==> src/rtl/apb_master.sv <==
// APB requester: takes one command at a time and runs a SETUP/ACCESS transfer on the timer port.
// Reports read data and an error flag; aborts transfers whose slave never raises pready.
module apb_master #(
  parameter int ADDR_W  = 12,
  parameter int DATA_W  = 32,
  parameter int TIMEOUT = 16
) (
  input  logic                sys_clk,
  input  logic                sys_rst_n,
  input  logic                cmd_valid,
  output logic                cmd_ready,
  input  logic                cmd_write,
  input  logic [ADDR_W-1:0]   cmd_addr,
  input  logic [DATA_W-1:0]   cmd_wdata,
  input  logic [DATA_W/8-1:0] cmd_strb,
  output logic                rsp_valid,
  output logic [DATA_W-1:0]   rsp_rdata,
  output logic                rsp_err,
  output logic                tim_psel,
  output logic                tim_penable,
  output logic                tim_pwrite,
  output logic [ADDR_W-1:0]   tim_paddr,
  output logic [DATA_W-1:0]   tim_pwdata,
  output logic [DATA_W/8-1:0] tim_pstrb,
  input  logic                tim_pready,
  input  logic [DATA_W-1:0]   tim_prdata,
  input  logic                tim_pslverr
);

  localparam int STRB_W = DATA_W / 8;
  // A zero TIMEOUT still needs a one-bit counter to keep the declarations legal.
  localparam int CNT_W  = (TIMEOUT == 0) ? 1 : $clog2(TIMEOUT + 1);

  typedef enum logic [1:0] {
    IDLE   = 2'd0,
    SETUP  = 2'd1,
    ACCESS = 2'd2
  } state_t;

  state_t              state_reg, state_next;
  logic [CNT_W-1:0]    wait_cnt_reg;
  logic                pwrite_reg;
  logic [ADDR_W-1:0]   paddr_reg;
  logic [DATA_W-1:0]   pwdata_reg;
  logic [STRB_W-1:0]   pstrb_reg;
  logic                rsp_valid_reg;
  logic [DATA_W-1:0]   rsp_rdata_reg;
  logic                rsp_err_reg;

  logic accept;
  logic done;
  logic abort;

  always_comb begin
    state_next = state_reg;
    accept     = 1'b0;
    done       = 1'b0;
    abort      = 1'b0;
    unique case (state_reg)
      IDLE: begin
        accept = cmd_valid;
        if (cmd_valid) state_next = SETUP;
      end
      SETUP: state_next = ACCESS;
      ACCESS: begin
        if (tim_pready) begin
          done       = 1'b1;
          state_next = IDLE;
        end else if ((TIMEOUT != 0) && (wait_cnt_reg == CNT_W'(TIMEOUT))) begin
          abort      = 1'b1;
          state_next = IDLE;
        end
      end
      default: state_next = IDLE;
    endcase
  end

  always_ff @(posedge sys_clk or negedge sys_rst_n) begin
    if (!sys_rst_n) begin
      state_reg <= IDLE;
    end else begin
      state_reg <= state_next;
    end
  end

  always_ff @(posedge sys_clk or negedge sys_rst_n) begin
    if (!sys_rst_n) begin
      wait_cnt_reg  <= '0;
      pwrite_reg    <= 1'b0;
      paddr_reg     <= '0;
      pwdata_reg    <= '0;
      pstrb_reg     <= '0;
      rsp_valid_reg <= 1'b0;
      rsp_rdata_reg <= '0;
      rsp_err_reg   <= 1'b0;
    end else begin
      rsp_valid_reg <= done | abort;
      if (accept) begin
        pwrite_reg <= cmd_write;
        paddr_reg  <= cmd_addr;
        pwdata_reg <= cmd_wdata;
        pstrb_reg  <= cmd_write ? cmd_strb : '0;
      end
      if (state_reg == SETUP) begin
        wait_cnt_reg <= '0;
      end else if (state_reg == ACCESS && !tim_pready) begin
        wait_cnt_reg <= wait_cnt_reg + CNT_W'(1);
      end
      if (done) begin
        rsp_err_reg <= tim_pslverr;
        if (!pwrite_reg) rsp_rdata_reg <= tim_prdata;
      end else if (abort) begin
        rsp_err_reg   <= 1'b1;
        rsp_rdata_reg <= '0;
      end
    end
  end

  assign cmd_ready   = (state_reg == IDLE);
  assign tim_psel    = (state_reg != IDLE);
  assign tim_penable = (state_reg == ACCESS);
  assign tim_pwrite  = pwrite_reg;
  assign tim_paddr   = paddr_reg;
  assign tim_pwdata  = pwdata_reg;
  assign tim_pstrb   = pstrb_reg;
  assign rsp_valid   = rsp_valid_reg;
  assign rsp_rdata   = rsp_rdata_reg;
  assign rsp_err     = rsp_err_reg;

endmodule

==> config.mk <==
export PLATFORM = asap7
export DESIGN_NAME = apb_master
export DESIGN_NICKNAME = d
export VERILOG_FILES = /design/src/rtl/apb_master.sv
export SDC_FILE = /design/constraint.sdc
export NUM_CORES = 1
export LEC_CHECK = 0
export BUFFER_PORTS_ARGS = -buffer_cell BUFx2_ASAP7_75t_R
export CORE_UTILIZATION = 54
export CORNER = TC
export CTS_CLUSTER_SIZE = 16
export DETAILED_ROUTE_END_ITERATION = 10
export MAX_ROUTING_LAYER = M5
export PLACE_DENSITY_LB_ADDON = 0.25
export SYNTH_ARGS = -nofsm -noshare
export SYNTH_HDL_FRONTEND = slang
export SYNTH_SLANG_ARGS = --single-unit
==> constraint.sdc <==
# times in ps, capacitances in fF
create_clock -name sys_clk -period 680 [get_ports sys_clk]
set_clock_uncertainty 15 [all_clocks]
set_input_delay 34 -clock sys_clk [delete_from_list [all_inputs] [get_ports sys_clk]]
set_output_delay 34 -clock sys_clk [all_outputs]
set_load 1 [all_outputs]
==> impl_metrics.py, run 1 <==
metrics = {
    "status": {
        "status": "complete, no violations",
    },
    "sta": {
        "fin_ws_ps": 217.1,
        "fin_crit_ps": 462.9,
        "slew_viol_final": 0,
        "slew_headroom_pct": 40.18,
        "hold_viol": 0,
        "fin_crit_sh_pct": 68.08,
        "worst_pin_slew_ps": 191.4,
        "rsz0062_at_grt": "no",
        "max_freq_mhz": 2160,
        "setup_viol": 0,
        "tns_ps": 0,
    },
    "clock_tree": {
        "cts-buffers-inserted": 9,
        "clock-sinks": 90,
        "h-tree-depth": 3,
        "clock_path_buffers": 2,
        "cts_tree": "done",
        "cts_resized": 0,
        "path_clk_slew_ps": 44,
        "cts_root_buffer": "BUFx2",
        "clock_latency_ps": 67,
    },
    "routing": {
        "wl_per_cell_um": 1.877,
        "vias": 5360,
        "routed_wl_um": 1693,
        "antenna_left": 0,
        "drc": 0,
        "vias_per_cell": 5.942,
        "drt_iter0_markers": 125,
        "dr.pass1.iters": 3,
    },
    "setup_path": {
        "critPathCaptureType": "register",
        "crit-reg2reg-launch": "state_reg[0]",
        "critPathKind": "reg2reg",
        "critPathTopFamily": "simple AND/OR/NAND/NOR gates",
        "cp.arrival_ps": 512,
        "cp_cell_sequence": "AND2x4 > NAND2x2 > INVx2 > OR2x2 > OA21x2 > BUFx2",
        "required_ps": 729,
        "cp.buffers_inverters": 2,
        "critPathMaxStageDelay_ps": 114,
        "startpoint": "state_reg[0]",
        "worstSetupStartpointType": "register",
        "cp_slowest_cell": "INVx2",
        "crit_path_max_fanout": 50,
    },
    "synth": {
        "synthDistinctLibCells": 29,
        "ys_seq_elements": 90,
        "avgSynthCellArea_sq_um": 0.1543,
        "synth_seq_area_share_pct": 60.42,
        "syn_area_sq_um": 56.47,
        "async_flop_share_pct": 100.0,
        "synth_flop_cell": "DFFASRHQNx1",
        "synth_warnings": 1,
        "netlist_instances": 366,
    },
    "final_layout": {
        "drive_above_1_share_pct": 58.09,
        "utilization_pct": 89.03,
        "antenna_cells": 0,
        "final_common_cell": "BUFx2",
        "fill_cells": 348,
        "regArea_sq_um": 34.12,
        "syn_to_final_growth_pct": 59.90,
        "layout.nets": 909,
        "multi_input_area_sq_um": 16.64,
        "layout_common_cells": "BUFx2 (382), INVx1 (92), DFFASRHQNx1 (90), TIEHIx1 (90), AO21x1 (50)",
        "stdcell_count": 902,
        "design_area_sq_um": 90.29,
    },
    "place": {
        "postPlaceCellArea_sq_um": 73.50,
        "gp_congestion": 0.5876,
        "hpwlAfterDp_um": 903.1,
        "post-place-ws_ps": 248.6,
        "portBuffers": 171,
        "place_inst": 682,
    },
    "global_route": {
        "grt_max_degree": 51,
        "grt_pass1_vias": 4882,
        "overflow": 0,
        "track_usage_pct": 16.00,
        "grt_pass1_wl_um": 2356,
    },
    "floorplan": {
        "rows": 37,
        "die_w_um": 12.23,
        "die-area_sq_um": 149.5,
        "core-area_sq_um": 101.4,
        "ios": 172,
        "die_y_um": 12.23,
        "start_util_pct": 55.68,
    },
    "flow_run": {
        "maxCapViolCount": 0,
    },
    "min_path": {
        "hold_class": "in2async",
    },
    "power": {
        "power_density_nw_per_um2": 8114,
        "peakVddDrop_uv": 3985,
        "p_leak_nw": 63.31,
    },
}
==> Yosys cell counts, types with 3 or more instances <==
master	number	area, sq um
DFFASRHQNx1	90	34.12
INVx1	92	4.024
BUFx2	7	0.5103
NAND2x1	3	0.2624
OA21x2	3	0.3062
BUFx3	11	0.9623
AND3x1	6	0.5249
AO22x2	30	4.374
AO21x1	50	4.374
AND2x2	46	4.024
OR3x1	3	0.2624
AO32x1	3	0.3499
==> worst paths after layout <==
path	depth (start not counted)	to	slack (ps)
worst min-delay path	3	rsp_rdata[25]	4
worst max register to register	6	tim_pwdata[13]	217
max in group asynchronous	3	tim_paddr[8]	591
worst max-delay path	6	tim_pwdata[13]	217
min in group sys_clk	4	tim_pwrite	6
worst min register to register	2	tim_paddr[1]	54
==> power by group <==
group | switching, W | leakage, nW | total, W | internal (W)
clock | 0.0000512 | 2.23 | 0.0000952 | 0.0000439
sequential | 0.0000306 | 15.1 | 0.000281 | 0.000250
combinational | 0.000166 | 46.0 | 0.000357 | 0.000191
total | 0.000248 | 63.3 | 0.000733 | 0.000485
==> tightest hold or removal path, cell delays in order <==
cell	delay, ps
BUFx2	14
BUFx3	17
BUFx3	64
==> cell families after synthesis <==
logic type             after synthesis  share of synthesized area, %
AOI/OAI and AO/OA                   94                         18.33
buffers and inverters              112                         10.04
DFF                                 90                         60.42
and+or+nand+nor                     69                         11.13
other                                1                       0.07746
==> metrics by stage <==
stage	total power, W	hold WS, ps
4_1_cts	0.0007112	-21.23
3_3_place_gp	0.0005733	37.97
5_1_grt	0.0007571	0.07729
3_5_place_dp	0.0005786	38.92
6_report	0.0007326	4.297
2_1_floorplan	0.0004754	-2.163
==> repair_timing <==
item	in CTS	in global routing
hold buffers	140	63
setup endpoints to repair	0	0
hold endpoints to repair	124	37
setup buffers	0	0
==> routing by layer <==
layer  vias up  global-route usage (%)  wire [um]
M2        2784                   26.41        488
M1        1968                       -          -
M6           0                       -          0
M4          93                   3.742        243
M3         515                   25.34        872
M7           -                       -          0
M5           0                   4.809         90
==> final cells by class <==
type                            instances  area share [%]
Clock inverter                          2          0.1615
Tie cell                               90           4.360
Sequential cell                        90           37.78
Clock buffer                           14           1.825
Inverter                               93           4.521
Tap cell                               74           2.390
Timing Repair Buffer                  376           30.53
Multi-Input combinational cell        163           18.42
Power figures use the tool's default switching activity.
==> inputs of run 2 (changes only) <==
--- a/config.mk
+++ b/config.mk
@@ -6,7 +6,7 @@
 export NUM_CORES = 1
 export LEC_CHECK = 0
 export BUFFER_PORTS_ARGS = -buffer_cell BUFx2_ASAP7_75t_R
-export CORE_UTILIZATION = 54
+export CORE_UTILIZATION = 50
 export CORNER = TC
 export CTS_CLUSTER_SIZE = 16
 export DETAILED_ROUTE_END_ITERATION = 10
==> constraint.sdc (replaced) <==
# times in ps, capacitances in fF
create_clock -name sys_clk -period 440 [get_ports sys_clk]
set_clock_uncertainty 15 [all_clocks]
set_input_delay 22 -clock sys_clk [delete_from_list [all_inputs] [get_ports sys_clk]]
set_output_delay 22 -clock sys_clk [all_outputs]
set_load 1 [all_outputs]
==> impl_metrics.py, run 2 (same netlist as run 1, synthesis figures left out) <==
metrics = {
    "setup_path": {
        "required_ps": 474,
        "critPathKind": "reg2reg",
        "critPathCaptureType": "register",
        "crit_path_max_fanout": 50,
        "worstSetupStartpointType": "register",
        "cpMostUsedCell": "BUFx2",
        "cp.arrival_ps": 394,
        "cp_cell_sequence": "AND2x4 > NAND2x2 > INVx2 > AND3x1 > BUFx2 > AO21x1 > BUFx2",
        "cp_slowest_cell": "DFFASRHQNx1",
        "critPathMaxStageDelay_ps": 105,
    },
    "sta": {
        "fin_crit_ps": 360.2,
        "fin_ws_ps": 79.80,
        "setup_viol": 0,
        "max_freq_mhz": 2776,
        "slew_headroom_pct": 43.33,
        "tns_ps": 0,
        "fin_crit_sh_pct": 81.86,
        "slew_viol_final": 0,
        "hold_slack_ps": -0.2941,
        "rsz0062_at_grt": "no",
        "worst_pin_slew_ps": 181.3,
        "hold_viol": 1,
    },
    "status": {
        "violations": "hold timing",
        "status": "complete, but fails checks",
    },
    "place": {
        "gp_congestion": 0.6167,
        "portBuffers": 171,
        "place_inst": 687,
        "hpwlAfterDp_um": 897.7,
        "post-place-ws_ps": 89.09,
    },
    "power": {
        "p_leak_nw": 67.08,
        "finalPower_w": 0.001123,
        "peakVddDrop_uv": 6604,
        "power_density_nw_per_um2": 12020,
    },
    "final_layout": {
        "layout_common_cells": "BUFx2 (421), INVx1 (92), DFFASRHQNx1 (90), TIEHIx1 (90), AO21x1 (50)",
        "fill_cells": 423,
        "syn_to_final_growth_pct": 65.45,
        "stdcell_count": 943,
        "drive_above_1_share_pct": 59.88,
        "regArea_sq_um": 34.12,
        "final_common_cell": "BUFx2",
        "antenna_cells": 0,
        "multi_input_area_sq_um": 16.64,
        "layout.nets": 949,
    },
    "min_path": {
        "hold_class": "in2reg",
    },
    "clock_tree": {
        "clock_latency_ps": 65,
        "postCtsSetupBuffers": 0,
        "h-tree-depth": 3,
        "cts-buffers-inserted": 9,
        "path_clk_slew_ps": 37,
        "cts_root_buffer": "BUFx2",
        "clock-sinks": 90,
        "clock_path_buffers": 2,
        "cts_tree": "done",
    },
    "routing": {
        "drc": 0,
        "drt_iter0_markers": 161,
        "vias": 5659,
        "antenna_left": 0,
        "wl_per_cell_um": 1.870,
        "vias_per_cell": 6.001,
        "routed_wl_um": 1763,
        "dr.pass1.iters": 3,
    },
    "floorplan": {
        "ios": 172,
        "die_y_um": 12.63,
        "die_w_um": 12.63,
        "start_util_pct": 50.67,
        "rows": 39,
        "die-area_sq_um": 159.4,
        "core-area_sq_um": 111.5,
    },
    "flow_run": {
        "maxCapViolCount": 0,
    },
    "global_route": {
        "grt_pass1_vias": 4805,
        "grt_pass1_wl_um": 2333,
        "track_usage_pct": 14.69,
        "grt_max_degree": 91,
        "overflow": 0,
    },
}
[run 2: power by group]
| group | total [W] | switching (W) | internal [W] |
|---|---|---|---|
| Clock | 0.000114 | 0.0000742 | 0.0000402 |
| Sequential | 0.000434 | 0.0000473 | 0.000386 |
| Combinational | 0.000575 | 0.000264 | 0.000311 |
[run 2: cell type report]
type	instances	share of cell area, %
flip-flops and latches	90	36.52
well taps	78	2.434
tie cells	90	4.213
multi-input cells	163	17.81
inverters	93	4.370
repair buffers	416	33.43
clock buffers	13	1.233
[run 2: final timing paths]
check	start	to	slack, ps	depth (start not counted)
max	state_reg[0]	tim_pstrb[2]	80	7
min	cmd_valid	state_reg[0]	-0.3	3
max reg2reg	state_reg[0]	tim_pstrb[2]	80	7
min reg2reg	tim_pwdata[28]	tim_pwdata[28]	53	2
max in group asynchronous	sys_rst_n	wait_cnt_reg[0]	282	8
min in group asynchronous	sys_rst_n	rsp_rdata[7]	24	7
[run 2: worst max-delay path, delay by kind of cell, from the launching register on]
family,cells,cell delay [ps]
buffers and inverters,3,100
and+or+nand+nor,3,89
DFF,1,105
AOI/OAI and AO/OA,1,14
[run 2: per-layer routing]
metal / track usage, % / up-vias / share of wire (%) / routed length, um
M5: 3.619 / 0 / 4.4 / 77
M6: - / 0 / 0 / 0
M4: 3.799 / 101 / 14 / 242
M3: 22.35 / 568 / 50 / 884
M7: - / - / 0 / 0
M1: - / 2045 / - / -
M2: 25.77 / 2945 / 32 / 559
[run 2: through the flow]
step	util (%)	instance area, sq um
2_1_floorplan	-	60.36
3_3_place_gp	66.13	73.70
3_5_place_dp	66.13	73.70
4_1_cts	76.45	85.21
5_1_grt	83.83	93.43
6_report	83.83	93.43
[run 2: timing repair]
action,in CTS,in global routing
hold buffers,142,98
gates resized for setup,0,0
setup endpoints to repair,0,0
hold endpoints to repair,156,91
==> inputs of run 3 (changes only) <==
==> constraint.sdc (replaced) <==
# times in ps, capacitances in fF
create_clock -name sys_clk -period 375 [get_ports sys_clk]
set_clock_uncertainty 15 [all_clocks]
set_input_delay 18.75 -clock sys_clk [delete_from_list [all_inputs] [get_ports sys_clk]]
set_output_delay 18.75 -clock sys_clk [all_outputs]
set_load 1 [all_outputs]
==> impl_metrics.py, run 3 (same netlist as run 1, synthesis figures left out) <==
metrics = {
    "setup_path": {
        "startpoint": "state_reg[0]",
        "cp_slowest_cell": "DFFASRHQNx1",
        "critPathKind": "reg2reg",
        "critPathCaptureType": "register",
        "cp.arrival_ps": 394,
        "cpMostUsedCell": "BUFx2",
        "cp.buffers_inverters": 3,
        "critPathMaxStageDelay_ps": 105,
        "reg2reg_slack_ps": 16,
        "worstSetupStartpointType": "register",
        "cp-endpoint": "tim_pstrb[0]",
        "crit_path_max_fanout": 50,
        "cp.depth": 7,
        "r2r_cells": 7,
        "crit-reg2reg-launch": "state_reg[0]",
        "cp_cell_sequence": "AND2x4 > NAND2x2 > INVx2 > AND3x1 > BUFx2 > AO21x1 > BUFx2",
        "rr_endpoint": "tim_pstrb[0]",
        "required_ps": 410,
        "critPathTopFamily": "flip-flops",
    },
    "status": {
        "status": "complete, no violations",
    },
    "floorplan": {
        "ios": 172,
        "core-area_sq_um": 111.5,
        "die_y_um": 12.63,
        "start_util_pct": 50.67,
        "rows": 39,
        "die-area_sq_um": 159.4,
        "die_w_um": 12.63,
    },
    "global_route": {
        "grt_pass1_wl_um": 2256,
        "overflow": 0,
        "grt_pass1_vias": 4773,
        "track_usage_pct": 14.02,
        "grt_max_degree": 54,
    },
    "sta": {
        "slew_headroom_pct": 19.48,
        "slew_viol_final": 0,
        "rsz0062_at_grt": "no",
        "hold_viol": 0,
        "tns_ps": 0,
        "fin_crit_sh_pct": 95.64,
        "fin_crit_ps": 358.7,
        "worst_pin_slew_ps": 257.7,
        "setup_viol": 0,
        "max_freq_mhz": 2788,
    },
    "final_layout": {
        "regArea_sq_um": 34.12,
        "layout.nets": 991,
        "antenna_cells": 0,
        "fill_cells": 365,
        "final_common_cell": "BUFx2",
        "syn_to_final_growth_pct": 70.28,
        "multi_input_area_sq_um": 16.64,
        "utilization_pct": 86.28,
        "design_area_sq_um": 96.16,
        "drive_above_1_share_pct": 61.83,
        "layout_common_cells": "BUFx2 (463), INVx1 (92), DFFASRHQNx1 (90), TIEHIx1 (90), AO21x1 (50)",
    },
    "clock_tree": {
        "clock_latency_ps": 66,
        "path_clk_slew_ps": 40,
        "cts_root_buffer": "BUFx2",
        "cts-buffers-inserted": 9,
        "h-tree-depth": 3,
        "clock-sinks": 90,
        "cts_tree": "done",
        "cts_resized": 0,
        "clock_path_buffers": 2,
        "ctsHoldBuffers": 144,
        "postCtsSetupBuffers": 0,
    },
    "min_path": {
        "hold_class": "in2reg",
    },
    "routing": {
        "drt_iter0_markers": 175,
        "antenna_left": 0,
        "wl_per_cell_um": 1.809,
        "vias": 5776,
        "routed_wl_um": 1785,
        "drc": 0,
        "dr.pass1.iters": 4,
        "vias_per_cell": 5.852,
    },
    "place": {
        "portBuffers": 171,
        "postPlaceCellArea_sq_um": 73.94,
        "hpwlAfterDp_um": 883.9,
        "gp_congestion": 0.5905,
    },
    "power": {
        "power_density_nw_per_um2": 14080,
        "peakVddDrop_uv": 7875,
        "finalPower_w": 0.001354,
        "p_leak_nw": 70.29,
    },
    "flow_run": {
        "maxCapViolCount": 0,
    },
}
[run 3: cell types whose count changed in the layout (fill, tap and decap cells not counted), sizes merged]
cell / change
INV: +1
BUF: +43
[run 3: how the worst min path moves through the flow]
| stage | from | to | slack (ps) | cells past startpoint |
|---|---|---|---|---|
| global route | tim_prdata[17] | rsp_rdata[17] | 0.2 | 5 |
| detailed placement | tim_prdata[13] | rsp_rdata[13] | 29 | 2 |
| floorplan | sys_rst_n | rsp_err | -17 | 0 |
| global placement | tim_prdata[7] | rsp_rdata[7] | 29 | 2 |
| CTS | cmd_wdata[19] | tim_pwdata[19] | -37 | 3 |
| finish | tim_prdata[17] | rsp_rdata[17] | 5 | 5 |
[run 3: metal layers]
layer  global-route usage (%)  vias up  routed length, um
M1                          -     2131                  -
M2                      24.95     2962                582
M3                      20.45      592                879
M4                      3.527       91                241
M5                      4.332        0                 82
M6                          -        0                  0
M7                          -        -                  0
[run 3: final cells by class]
class	instances	share of cell area, %
timing repair buffer	458	35.00
tap	78	2.365
tie	90	4.094
clock inverter	1	0.07582
inverter	93	4.246
clock buffer	14	1.440
sequential	90	35.48
multi-input combinational	163	17.30
[run 3: tightest hold or removal path: stages]
cell and delay, ps:
BUFx2 15, BUFx2 17, BUFx2 17, AO22x2 21, BUFx2 18
[run 3: per-stage QoR]
step	hold WS, ps	setup WS, ps	instances
5_1_grt	0.2066	6.572	987
2_1_floorplan	-17.41	125.6	455
4_1_cts	-36.54	25.92	848
6_report	5.209	16.34	987
3_3_place_gp	29.13	59.17	689
3_5_place_dp	29.39	55.87	689
[run 3: power breakdown]
group          internal, W  switching (W)
sequential        0.000453      0.0000551
combinational     0.000380       0.000315
clock            0.0000615      0.0000890
